## config.mk

```make
export PLATFORM = asap7
export DESIGN_NAME = ltc2333_write
export DESIGN_NICKNAME = d
export VERILOG_FILES = /design/src/rtl/ltc2333_write.sv
export SDC_FILE = /design/constraint.sdc
export NUM_CORES = 1
export LEC_CHECK = 0
export ABC_AREA = 0
export ABC_CLOCK_PERIOD_IN_PS = 300
export BUFFER_PORTS_ARGS = -buffer_cell BUFx2_ASAP7_75t_R
export CAP_MARGIN = 5
export CELL_PAD_IN_SITES_DETAIL_PLACEMENT = 1
export CELL_PAD_IN_SITES_GLOBAL_PLACEMENT = 1
export CORE_AREA = 1 1 8.8 6.7
export CORNER = BC
export CTS_BUF_LIST = BUFx2_ASAP7_75t_R BUFx4_ASAP7_75t_R BUFx8_ASAP7_75t_R
export CTS_CLUSTER_DIAMETER = 20
export DETAILED_ROUTE_END_ITERATION = 7
export DIE_AREA = 0 0 9.8 7.7
export PLACE_DENSITY_LB_ADDON = 0.1
export SYNTH_ARGS = -nofsm -noshare
export SYNTH_HDL_FRONTEND = slang
export SYNTH_SLANG_ARGS = --single-unit
```

## constraint.sdc

```tcl
# times in ps, capacitances in fF
create_clock -name clk -period 300 [get_ports clk]
set_clock_uncertainty 15 [all_clocks]
set_input_delay 45 -clock clk [delete_from_list [all_inputs] [get_ports clk]]
set_output_delay 45 -clock clk [all_outputs]
set_load 5 [all_outputs]
```

## src/rtl/ltc2333_write.sv

```systemverilog
// rtl/ltc2333_write.sv - LTC2333 conversion/control-word write sequencer (CNV, SCKI, SDI).
// Optional macro LTC2333_WRITE_BUSY_SYNC_EN: 2-flop synchronizer on busy instead of a single flop.
module ltc2333_write #(
  parameter int          BUSY_SIGNAL  = 0,
  parameter int          BUSY_TIME    = 550,
  parameter int          CLOCK_PERIOD = 20,
  parameter int          N_CH         = 8,
  parameter logic [2:0]  SOFTSPAN     = 3'b111
) (
  input  logic clk,
  input  logic aresetn,
  input  logic busy,
  output logic cnv,
  output logic scki,
  output logic sdi
);

  localparam int BUSY_CYCLES = (BUSY_TIME + CLOCK_PERIOD - 1) / CLOCK_PERIOD;
  // WAIT begins on frame cycle 2, so its last cycle is cnt = BUSY_CYCLES-3
  localparam int WAIT_LAST   = (BUSY_CYCLES > 3) ? (BUSY_CYCLES - 3) : 0;
  localparam logic [2:0] CH_LAST = 3'(N_CH - 1);

  typedef enum logic [2:0] {S_RESET, S_CNV_HI, S_WAIT, S_SHIFT, S_GAP} state_t;

  state_t      state_q, state_d;
  logic [15:0] cnt_q, cnt_d;
  logic [15:0] cnt_inc;
  logic [2:0]  ch_q, ch_d;
  logic        cnv_d, scki_d, sdi_d;
  logic [7:0]  ctrl;
  logic        busy_r;
  logic        wait_done;

`ifdef LTC2333_WRITE_BUSY_SYNC_EN
  logic busy_s1;
  always_ff @(posedge clk or negedge aresetn) begin
    if (!aresetn) begin
      busy_s1 <= 1'b0;
      busy_r  <= 1'b0;
    end else begin
      busy_s1 <= busy;
      busy_r  <= busy_s1;
    end
  end
`else
  always_ff @(posedge clk or negedge aresetn) begin
    if (!aresetn) busy_r <= 1'b0;
    else          busy_r <= busy;
  end
`endif

  assign ctrl    = {1'b1, 1'b0, ch_q, SOFTSPAN};
  assign cnt_inc = cnt_q + 16'd1;

  always_comb begin
    if (BUSY_SIGNAL != 0) wait_done = (cnt_q >= 16'd1) && !busy_r;
    else                  wait_done = (cnt_q >= 16'(WAIT_LAST));
  end

  always_comb begin
    state_d = state_q;
    cnt_d   = cnt_inc;
    ch_d    = ch_q;
    cnv_d   = 1'b0;
    scki_d  = 1'b0;
    sdi_d   = sdi;
    case (state_q)
      S_RESET: begin
        state_d = S_CNV_HI;
        cnt_d   = 16'd0;
        cnv_d   = 1'b1;
        sdi_d   = 1'b0;
      end
      S_CNV_HI: begin
        sdi_d = 1'b0;
        if (cnt_q == 16'd1) begin
          state_d = S_WAIT;
          cnt_d   = 16'd0;
        end else begin
          cnv_d = 1'b1;
        end
      end
      S_WAIT: begin
        // saturate so a stuck busy cannot wrap the counter
        if (cnt_q == 16'hffff) cnt_d = cnt_q;
        if (wait_done) begin
          state_d = S_SHIFT;
          cnt_d   = 16'd0;
          sdi_d   = ctrl[7];
        end
      end
      S_SHIFT: begin
        if (cnt_q == 16'd47) begin
          state_d = S_GAP;
          cnt_d   = 16'd0;
          sdi_d   = 1'b0;
          ch_d    = (ch_q == CH_LAST) ? 3'd0 : ch_q + 3'd1;
        end else begin
          scki_d = cnt_inc[0];
          // new data only on even k, i.e. while scki is low
          if (!cnt_inc[0]) sdi_d = (cnt_inc < 16'd16) ? ctrl[~cnt_inc[3:1]] : 1'b0;
        end
      end
      S_GAP: begin
        sdi_d = 1'b0;
        if (cnt_q == 16'd1) begin
          state_d = S_CNV_HI;
          cnt_d   = 16'd0;
          cnv_d   = 1'b1;
        end
      end
      default: begin
        state_d = S_RESET;
        cnt_d   = 16'd0;
        sdi_d   = 1'b0;
      end
    endcase
  end

  always_ff @(posedge clk or negedge aresetn) begin
    if (!aresetn) begin
      state_q <= S_RESET;
      cnt_q   <= 16'd0;
      ch_q    <= 3'd0;
      cnv     <= 1'b0;
      scki    <= 1'b0;
      sdi     <= 1'b0;
    end else begin
      state_q <= state_d;
      cnt_q   <= cnt_d;
      ch_q    <= ch_d;
      cnv     <= cnv_d;
      scki    <= scki_d;
      sdi     <= sdi_d;
    end
  end

endmodule

```

==> flow_summary.yaml, run 1 <==
outcome:
  status: "completed"
floorplanning:
  die-area_um2: 75.5
  die_height_um: 7.70
  die_w_um: 9.80
  rows: 20
  ioPinCount: 6
  coreArea_um2: 41.7
  start_util: 0.510
clock_network:
  path_clk_slew_ps: 30
  cts-root-buf: "BUFx2"
  cts_sinks: 25
  cts-htree-levels: 1
  cts_setup_buffers: 0
  ctsLongestPathBuffers: 2
  insertion_delay_ps: 37
  tritoncts: "built"
  cts_made_buffers: 3
power:
  switching_share: 0.313
  max-vdd-ir-drop_mv: 1.70
  combPwrFrac: 0.044
  power_frac_seq: 0.550
  p_per_area_nw_per_um2: 5580
  clkPwrFrac: 0.406
  p_int_mw: 0.0925
  p_leak_nw: 13.2
  p_sw_mw: 0.0422
critical_path:
  timing.rr.end: "sdi"
  end_kind: "flip-flop"
  r2r_start: "cnt_q[3]"
  critPathRequiredTime_ps: 308
  path_cells: "OR5x1 -> BUFx3 -> OR4x2 -> AO32x1 -> OR5x1 -> OAI22x1"
  setup.worst_path.start_class: "flip-flop"
  slowest_stage: "DFFASRHQNx1"
  crit_top_cell: "OR5x1"
  crit_type: "reg2reg"
  cpPeakStageDelay_ps: 68
  rrSetupSlack_ps: 26
  cp_max_fo: 9
  ff2ff_path_depth: 6
  crit_arrival_ps: 283
drt:
  drt.antenna.violating_nets: 0
  dr.pass1.iters: 5
  wl_m4_um: 23
  drtIter0Drc: 43
  routed_wl_um: 358
  wl_m2_um: 155
  dr_total_vias: 1388
  routed-wl-m3_um: 177
  via_per_inst: 6.40
  drc: 0
  avgRoutedWirePerCell_um: 1.65
sta:
  fin_setup_tns_ps: 0
  finalCritPeriodShare: 0.914
  worst_slew_pin_slew_ps: 80.9
  grt_setup_unrepaired: "false"
  finalSetupViolations: 0
  timing.final.ws_setup_ps: 25.9
  slew_headroom: 0.747
  finalCriticalPeriod_ps: 274
  drv_slew: 0
  hold_viol: 0
  fmax_ghz: 3.65
global_routing:
  grt_max_degree: 26
  grt_pass1_wl_um: 597
  gr-total-overflow: 0
  grt_pass1_vias: 1269
  grt_use_total: 0.0620
synthesis:
  ys.flop_type: "DFFASRHQNx1"
  ys_seq_elements: 25
  synth.avg_cell_area_um2: 0.150
  synth_most_common_cell: "DFFASRHQNx1"
  ys_top_cells_by_area: "DFFASRHQNx1 45%, AND3x1 5.8%, XOR2x2 5.3%, AND2x2 4.5%, INVx1 2.9%"
  syn_inst: 142
  yosys_warnings: 1
  yosysUniqueCellTypes: 36
  synth_top_area_cell: "DFFASRHQNx1"
  yosysSeqAreaShare: 0.446
  async_reset_ff_frac: 1.00
  syn_area_um2: 21.3
  synth_top_area_share: 0.446
  synthTopCellsByCount: "25 x DFFASRHQNx1, 14 x AND3x1, 14 x INVx1"
min_path:
  hold_path.class: "in2async"
final_layout:
  nFillCells: 290
  final_nets: 181
  synthToLayoutAreaGrowth_pct: 13.6
  final_layout_size_suffix_gt1_frac: 0.333
  n_antenna_cell: 0
place:
  dpl_worst_slack_ps: 32.7
  finalWeightedCongestion: 0.540
  place_hpwl_um: 274
  io_buffer_count: 4
run:
  maxCapViolCount: 0
-- per-stage QoR --
step           utilization  std cells  area [µm²]  hold slack, ps  total power [mW]
5_1_grt              0.579        217        24.2            10.3             0.140
3_3_place_gp         0.571        212        23.8            35.7            0.0821
6_report             0.579        217        24.2            10.6             0.135
2_1_floorplan            -        166        22.3            13.1            0.0795
4_1_cts              0.579        217        24.2            10.9             0.136
3_5_place_dp         0.571        212        23.8            37.2            0.0821
-- area by class of cell --
class                      count  area, µm²  share of cell area
multi-input combinational     96       10.5               0.433
inverter                      14      0.612              0.0253
tap                           40       1.17              0.0483
clock buffer                   4      0.292              0.0121
timing repair buffer          13       1.06              0.0441
sequential                    25       9.48               0.392
tie                           25       1.09              0.0453
-- logic make-up (layout without fill, tap and decap cells) --
logic type / Yosys count / after routing / share of synthesized area
simple gates: 68 / 68 / 0.311
buf+inv: 20 / 31 / 0.0604
other cells: 1 / 25 / 0.00206
xor+xnor: 9 / 9 / 0.0679
compound gates: 18 / 18 / 0.106
flops: 25 / 25 / 0.446
fa+ha+maj: 1 / 1 / 0.00617
-- cells in the final DEF, fill, tap and decap left out, drive strengths merged, types with 4 or more instances in the layout --
cell / Yosys / final
BUF: 6 / 17
TIEHI: 1 / 25
AND3: 14 / 14
NAND2: 7 / 7
AND2: 11 / 11
DFFASRHQN: 25 / 25
OA211: 4 / 4
XOR2: 7 / 7
NOR2: 4 / 4
OR2: 7 / 7
OR3: 7 / 7
AND4: 6 / 6
INV: 14 / 14
-- power by group through the flow --
stage	sequential [mW]	combinational (mW)	clock, mW
6_report	0.0741	0.00592	0.0547
3_3_place_gp	0.0766	0.00546	0
3_5_place_dp	0.0766	0.00551	0
5_1_grt	0.0742	0.00643	0.0597
4_1_cts	0.0741	0.00580	0.0565
2_1_floorplan	0.0766	0.00289	0
-- critical path: cells and delay by family, from the launching register on --
kind                   cells  cell delay [ps]
flip-flops                 1               68
buffers and inverters      1               21
AND/OR/NAND/NOR            3              116
AO/OA/AOI/OAI              2               38
-- layer usage --
layer,part of all wire,global-route usage,vias up
M7,0,0,-
M6,0,0,0
M5,0.0056,0.00697,0
M4,0.064,0.0203,5
M3,0.49,0.125,53
M2,0.43,0.149,789
M1,-,-,541
-- worst max path at each step --
stage	slack (ps)	from	cells past startpoint	end
after CTS	26	cnt_q[3]	6	sdi
after global placement	34	cnt_q[3]	6	sdi
final	26	cnt_q[3]	6	sdi
after floorplan	34	cnt_q[1]	8	sdi
after detailed placement	33	cnt_q[3]	6	sdi
after global routing	19	cnt_q[3]	6	sdi
-- repair_timing --
item	4_1_cts	5_1_grt
endpoints found under the hold margin	2	0
hold buffers	1	0
gates resized for setup	0	0
-- flip-flops by register name (all words and copies together) (netlist names) --
| signal | flops |
|---|---|
| scki | 1 |
| cnt_q | 16 |
| state_q | 3 |
| cnv | 1 |
| ch_q | 3 |
| sdi | 1 |
(Power assumes the default switching activity.)
==> run 2: changes to the inputs <==
--- a/config.mk
+++ b/config.mk
@@ -18,6 +18,7 @@
 export DETAILED_ROUTE_END_ITERATION = 7
 export DIE_AREA = 0 0 9.8 7.7
 export PLACE_DENSITY_LB_ADDON = 0.1
+export REMOVE_ABC_BUFFERS = 1
 export SYNTH_ARGS = -nofsm -noshare
 export SYNTH_HDL_FRONTEND = slang
 export SYNTH_SLANG_ARGS = --single-unit
==> run 2 against run 1 <==
  * Clock power about the same
  * Clock-buffer cell count unchanged
  * Sequential cell count unchanged
  * Hold slack improved by 0.53 ps
  * Sequential share of layout area unchanged
  * Non-clock buffer count unchanged
  * First-iteration DRC count decreased by 49%
  * Combinational power decreased by 1%
  * Critical path depth unchanged
  * Wire length decreased by 0.28%
  * Power decreased by 0.13%
==> flow_summary.yaml, run 2 (synthesis gave the netlist of run 1 again) <==
outcome:
  status: "completed"
final_layout:
  instances_no_fill: 217
  top_regs: "cnt_q x16, ch_q x3, state_q x3"
  largest_reg_flops: 16
  layout_common_cells: "25 x DFFASRHQNx1, 25 x TIEHIx1, 14 x INVx1, 14 x AND3x1, 11 x AND2x2"
  final_nets: 181
  largest-register: "cnt_q"
  n_antenna_cell: 0
  synthToLayoutAreaGrowth_pct: 13.6
  final_layout_size_suffix_gt1_frac: 0.333
drt:
  drc: 0
  routed-wl-m3_um: 170
  drt.antenna.violating_nets: 0
  via_per_inst: 6.38
  routed_wl_um: 357
  top_layer_used: "M5"
  wl_m4_um: 21
  drtIter0Drc: 22
  avgRoutedWirePerCell_um: 1.65
  dr.pass1.iters: 3
  wl_m2_um: 162
  dr_total_vias: 1385
floorplanning:
  die_w_um: 9.80
  coreArea_um2: 41.7
  rows: 20
  die_height_um: 7.70
  start_util: 0.510
  ioPinCount: 6
  die-area_um2: 75.5
clock_network:
  cts_made_buffers: 3
  path_clk_slew_ps: 29
  insertion_delay_ps: 37
  cts-root-buf: "BUFx2"
  cts-htree-levels: 1
  post_cts_resized: 0
  cts_sinks: 25
  tritoncts: "built"
  ctsLongestPathBuffers: 2
run:
  maxCapViolCount: 0
critical_path:
  critPathRequiredTime_ps: 309
  ff2ff_path_depth: 6
  rrSetupSlack_ps: 26
  r2r_start: "cnt_q[3]"
  crit_type: "reg2reg"
  cp_max_fo: 9
  end_kind: "flip-flop"
  timing.rr.end: "sdi"
  crit_arrival_ps: 283
  setup.worst_path.start_class: "flip-flop"
sta:
  slew_headroom: 0.753
  grt_setup_unrepaired: "false"
  worst_slew_pin_slew_ps: 79.0
  fin_setup_tns_ps: 0
  drv_slew: 0
  fmax_ghz: 3.65
  finalSetupViolations: 0
  hold_viol: 0
  finalCriticalPeriod_ps: 274
  finalCritPeriodShare: 0.914
place:
  io_buffer_count: 4
  place_hpwl_um: 271
  finalWeightedCongestion: 0.539
  place_inst: 212
power:
  p_leak_nw: 13.2
  p_per_area_nw_per_um2: 5570
  max-vdd-ir-drop_mv: 2.04
global_routing:
  gr-total-overflow: 0
  grt_pass1_vias: 1251
  grt_use_total: 0.0613
  grt_max_degree: 26
  grt_pass1_wl_um: 593
min_path:
  hold_path.class: "in2async"
[run 2: cell counts in the layout (fill, tap and decap cells not counted)]
Identical to the previous run, type by type.
[run 2: layer usage]
| layer | track usage | up-vias |
|---|---|---|
| M7 | 0 | - |
| M6 | 0 | 0 |
| M5 | 0.00987 | 0 |
| M4 | 0.0198 | 3 |
| M3 | 0.123 | 47 |
| M2 | 0.145 | 794 |
| M1 | - | 541 |
[run 2: worst max path at each step]
| stage | startpoint | to | slack [ps] | cells after the start |
|---|---|---|---|---|
| 2_1_floorplan | cnt_q[0] | sdi | 15 | 6 |
| 6_report | cnt_q[3] | sdi | 26 | 6 |
| 3_3_place_gp | cnt_q[3] | sdi | 34 | 6 |
| 4_1_cts | cnt_q[3] | sdi | 27 | 6 |
| 3_5_place_dp | cnt_q[13] | cnt_q[9] | 32 | 7 |
| 5_1_grt | cnt_q[3] | sdi | 21 | 6 |
[run 2: worst max-delay path: stages, from the launching register on]
cell and delay (ps):
DFFASRHQNx1 67, OR5x1 41, BUFx3 21, OR4x2 40
AO32x1 27, OR5x1 35, OAI22x1 12
[run 2: final cells by class]
cell class / count / area, µm²
sequential: 25 / 9.48
tap: 40 / 1.17
clock buffer: 4 / 0.292
multi-input combinational: 96 / 10.5
timing repair buffer: 13 / 1.06
fill: 294 / 17.5
inverter: 14 / 0.612
tie: 25 / 1.09
[run 2: stage by stage]
step / cell area (µm²) / setup WS, ps / util / hold WS [ps] / total power, mW
2_1_floorplan: 21.6 / 15.0 / - / 13.1 / 0.0795
4_1_cts: 24.1 / 27.2 / 0.578 / 0.562 / 0.136
5_1_grt: 24.2 / 20.9 / 0.579 / 11.3 / 0.140
6_report: 24.2 / 25.7 / 0.579 / 11.1 / 0.135
3_3_place_gp: 23.8 / 34.3 / 0.571 / 35.7 / 0.0821
3_5_place_dp: 23.8 / 32.3 / 0.571 / 37.2 / 0.0821
[run 2: report_power, final]
group	switching (mW)	internal (mW)	total, mW
Clock	0.0367	0.0179	0.0546
Combinational	0.00538	0.000460	0.00585
Sequential	0	0.0741	0.0741
[run 2: repair_timing]
action	in CTS	in global routing
hold buffers	0	1
setup endpoints to repair	0	0
hold endpoints to repair	0	1
setup buffers	0	0
==> run 3: changes to the inputs <==
--- a/config.mk
+++ b/config.mk
@@ -11,12 +11,12 @@
 export CAP_MARGIN = 5
 export CELL_PAD_IN_SITES_DETAIL_PLACEMENT = 1
 export CELL_PAD_IN_SITES_GLOBAL_PLACEMENT = 1
-export CORE_AREA = 1 1 8.8 6.7
+export CORE_AREA = 0.5 0.5 7 7.2
 export CORNER = BC
 export CTS_BUF_LIST = BUFx2_ASAP7_75t_R BUFx4_ASAP7_75t_R BUFx8_ASAP7_75t_R
 export CTS_CLUSTER_DIAMETER = 20
 export DETAILED_ROUTE_END_ITERATION = 7
-export DIE_AREA = 0 0 9.8 7.7
+export DIE_AREA = 0 0 7.5 7.7
 export PLACE_DENSITY_LB_ADDON = 0.1
 export REMOVE_ABC_BUFFERS = 1
 export SYNTH_ARGS = -nofsm -noshare
==> run 3 against run 2 <==
  * Die area is 23% lower
  * Hold slack worse by 2.4 ps
  * Global-route usage is 2.7 points higher
  * Maximum frequency is 1.1% lower
  * First-iteration DRC count is 59% higher
  * Via count is 1.3% higher
  * Sequential power hardly changed
  * Non-clock buffer count is 1 higher
  * Clock power is 5.1% higher
  * Largest power group unchanged
==> flow_summary.yaml, run 3 (synthesis gave the netlist of run 1 again) <==
outcome:
  status: "completed"
global_routing:
  grt_use_total: 0.0886
  grt_pass1_wl_um: 632
  grt_max_degree: 26
  grt_pass1_vias: 1360
  gr-total-overflow: 0
sta:
  finalCritPeriodShare: 0.925
  finalSetupViolations: 0
  timing.final.ws_setup_ps: 22.5
  fin_setup_tns_ps: 0
  worst_slew_pin_slew_ps: 81.6
  slew_headroom: 0.745
  fmax_ghz: 3.60
  hold_viol: 0
  finalCriticalPeriod_ps: 278
  drv_slew: 0
  grt_setup_unrepaired: "false"
final_layout:
  synthToLayoutAreaGrowth_pct: 15.2
  n_antenna_cell: 0
  top_regs: "cnt_q x16, ch_q x3, state_q x3"
  final_layout_size_suffix_gt1_frac: 0.337
  postLayoutCellArea_um2: 24.5
  largest_reg_flops: 16
  final_nets: 182
  layout_common_cells: "25 x DFFASRHQNx1, 25 x TIEHIx1, 14 x INVx1, 14 x AND3x1, 11 x AND2x2"
  largest-register: "cnt_q"
drt:
  drc: 0
  drtIter0Drc: 35
  dr_total_vias: 1403
  dr.pass1.iters: 2
  drt.antenna.violating_nets: 0
  routed_wl_um: 373
  avgRoutedWirePerCell_um: 1.65
  via_per_inst: 6.21
place:
  finalWeightedCongestion: 0.489
  place_hpwl_um: 287
  dpl_worst_slack_ps: 27.7
  placed_area_um2: 24.1
  io_buffer_count: 4
critical_path:
  end_kind: "flip-flop"
  ff2ff_path_depth: 6
  cp_max_fo: 12
  crit_type: "reg2reg"
  critPathRequiredTime_ps: 321
  crit_arrival_ps: 299
  setup.worst_path.start_class: "flip-flop"
clock_network:
  insertion_delay_ps: 38
  tritoncts: "built"
  path_clk_slew_ps: 33
  cts_made_buffers: 3
  cts-htree-levels: 1
  ctsLongestPathBuffers: 2
  cts-root-buf: "BUFx2"
  post_cts_resized: 0
  cts_sinks: 25
power:
  p_int_mw: 0.0908
  clkPwrFrac: 0.417
  p_sw_mw: 0.0467
  max-vdd-ir-drop_mv: 1.61
  p_leak_nw: 13.5
  combPwrFrac: 0.043
  p_per_area_nw_per_um2: 5610
  switching_share: 0.340
  power_frac_seq: 0.539
floorplanning:
  die_height_um: 7.70
  die_w_um: 7.50
  rows: 24
  die-area_um2: 57.8
  coreArea_um2: 41.6
  start_util: 0.511
  ioPinCount: 6
run:
  maxCapViolCount: 0
min_path:
  hold_path.class: "in2async"
==> run 3: routing by layer <==
layer,vias to the layer above,global-route usage,routed length [µm]
M7,-,0,0
M6,0,0,0
M5,0,0.0280,6
M4,5,0.0173,13
M3,36,0.188,207
M2,819,0.196,145
M1,543,-,-
==> run 3: metrics by stage <==
step                hold WS, ps  cells  power [mW]  utilization
floorplan                  13.1    160      0.0795            -
global placement           35.6    221      0.0821        0.579
detailed placement         35.7    221      0.0821        0.579
CTS                        9.69    226       0.138        0.588
global route               8.30    226       0.142        0.588
finish                     8.79    226       0.137        0.588
==> run 3: final cells by class <==
cell class                 count  area, µm²
fill                         299       17.1
tie                           25       1.09
tap                           48       1.40
timing repair buffer          14       1.15
inverter                      14      0.612
clock buffer                   3      0.219
sequential                    25       9.48
multi-input combinational     96       10.5
clock inverter                 1     0.0875
==> run 3: power groups by stage <==
stage | logic (mW) | clock network (mW) | registers (mW)
finish | 0.00595 | 0.0574 | 0.0742
CTS | 0.00580 | 0.0585 | 0.0742
global route | 0.00646 | 0.0615 | 0.0742
global placement | 0.00546 | 0 | 0.0766
floorplan | 0.00289 | 0 | 0.0766
detailed placement | 0.00552 | 0 | 0.0766
==> run 3: path summary, 6_finish.rpt <==
check	startpoint	to	slack, ps
setup / recovery	cnt_q[4]	cnt_q[6]	22
hold / removal	aresetn	cnt_q[11]	9
setup reg to reg	cnt_q[4]	cnt_q[6]	22
hold reg to reg	ch_q[2]	ch_q[2]	37
max in group asynchronous	aresetn	state_q[2]	239
min in group clk	ch_q[2]	ch_q[2]	37
==> run 3: repair_timing <==
| item | CTS | global route |
|---|---|---|
| hold buffers | 1 | 0 |
| setup buffers | 0 | 0 |
| hold endpoints to repair | 25 | 0 |
==> run 3: critical path, stage by stage (launching register included) <==
cell and delay (ps):
DFFASRHQNx1 57, AND5x1 38, AND5x1 38, NOR2x1 10
OA211x2 28, OR3x1 44, OA211x2 43
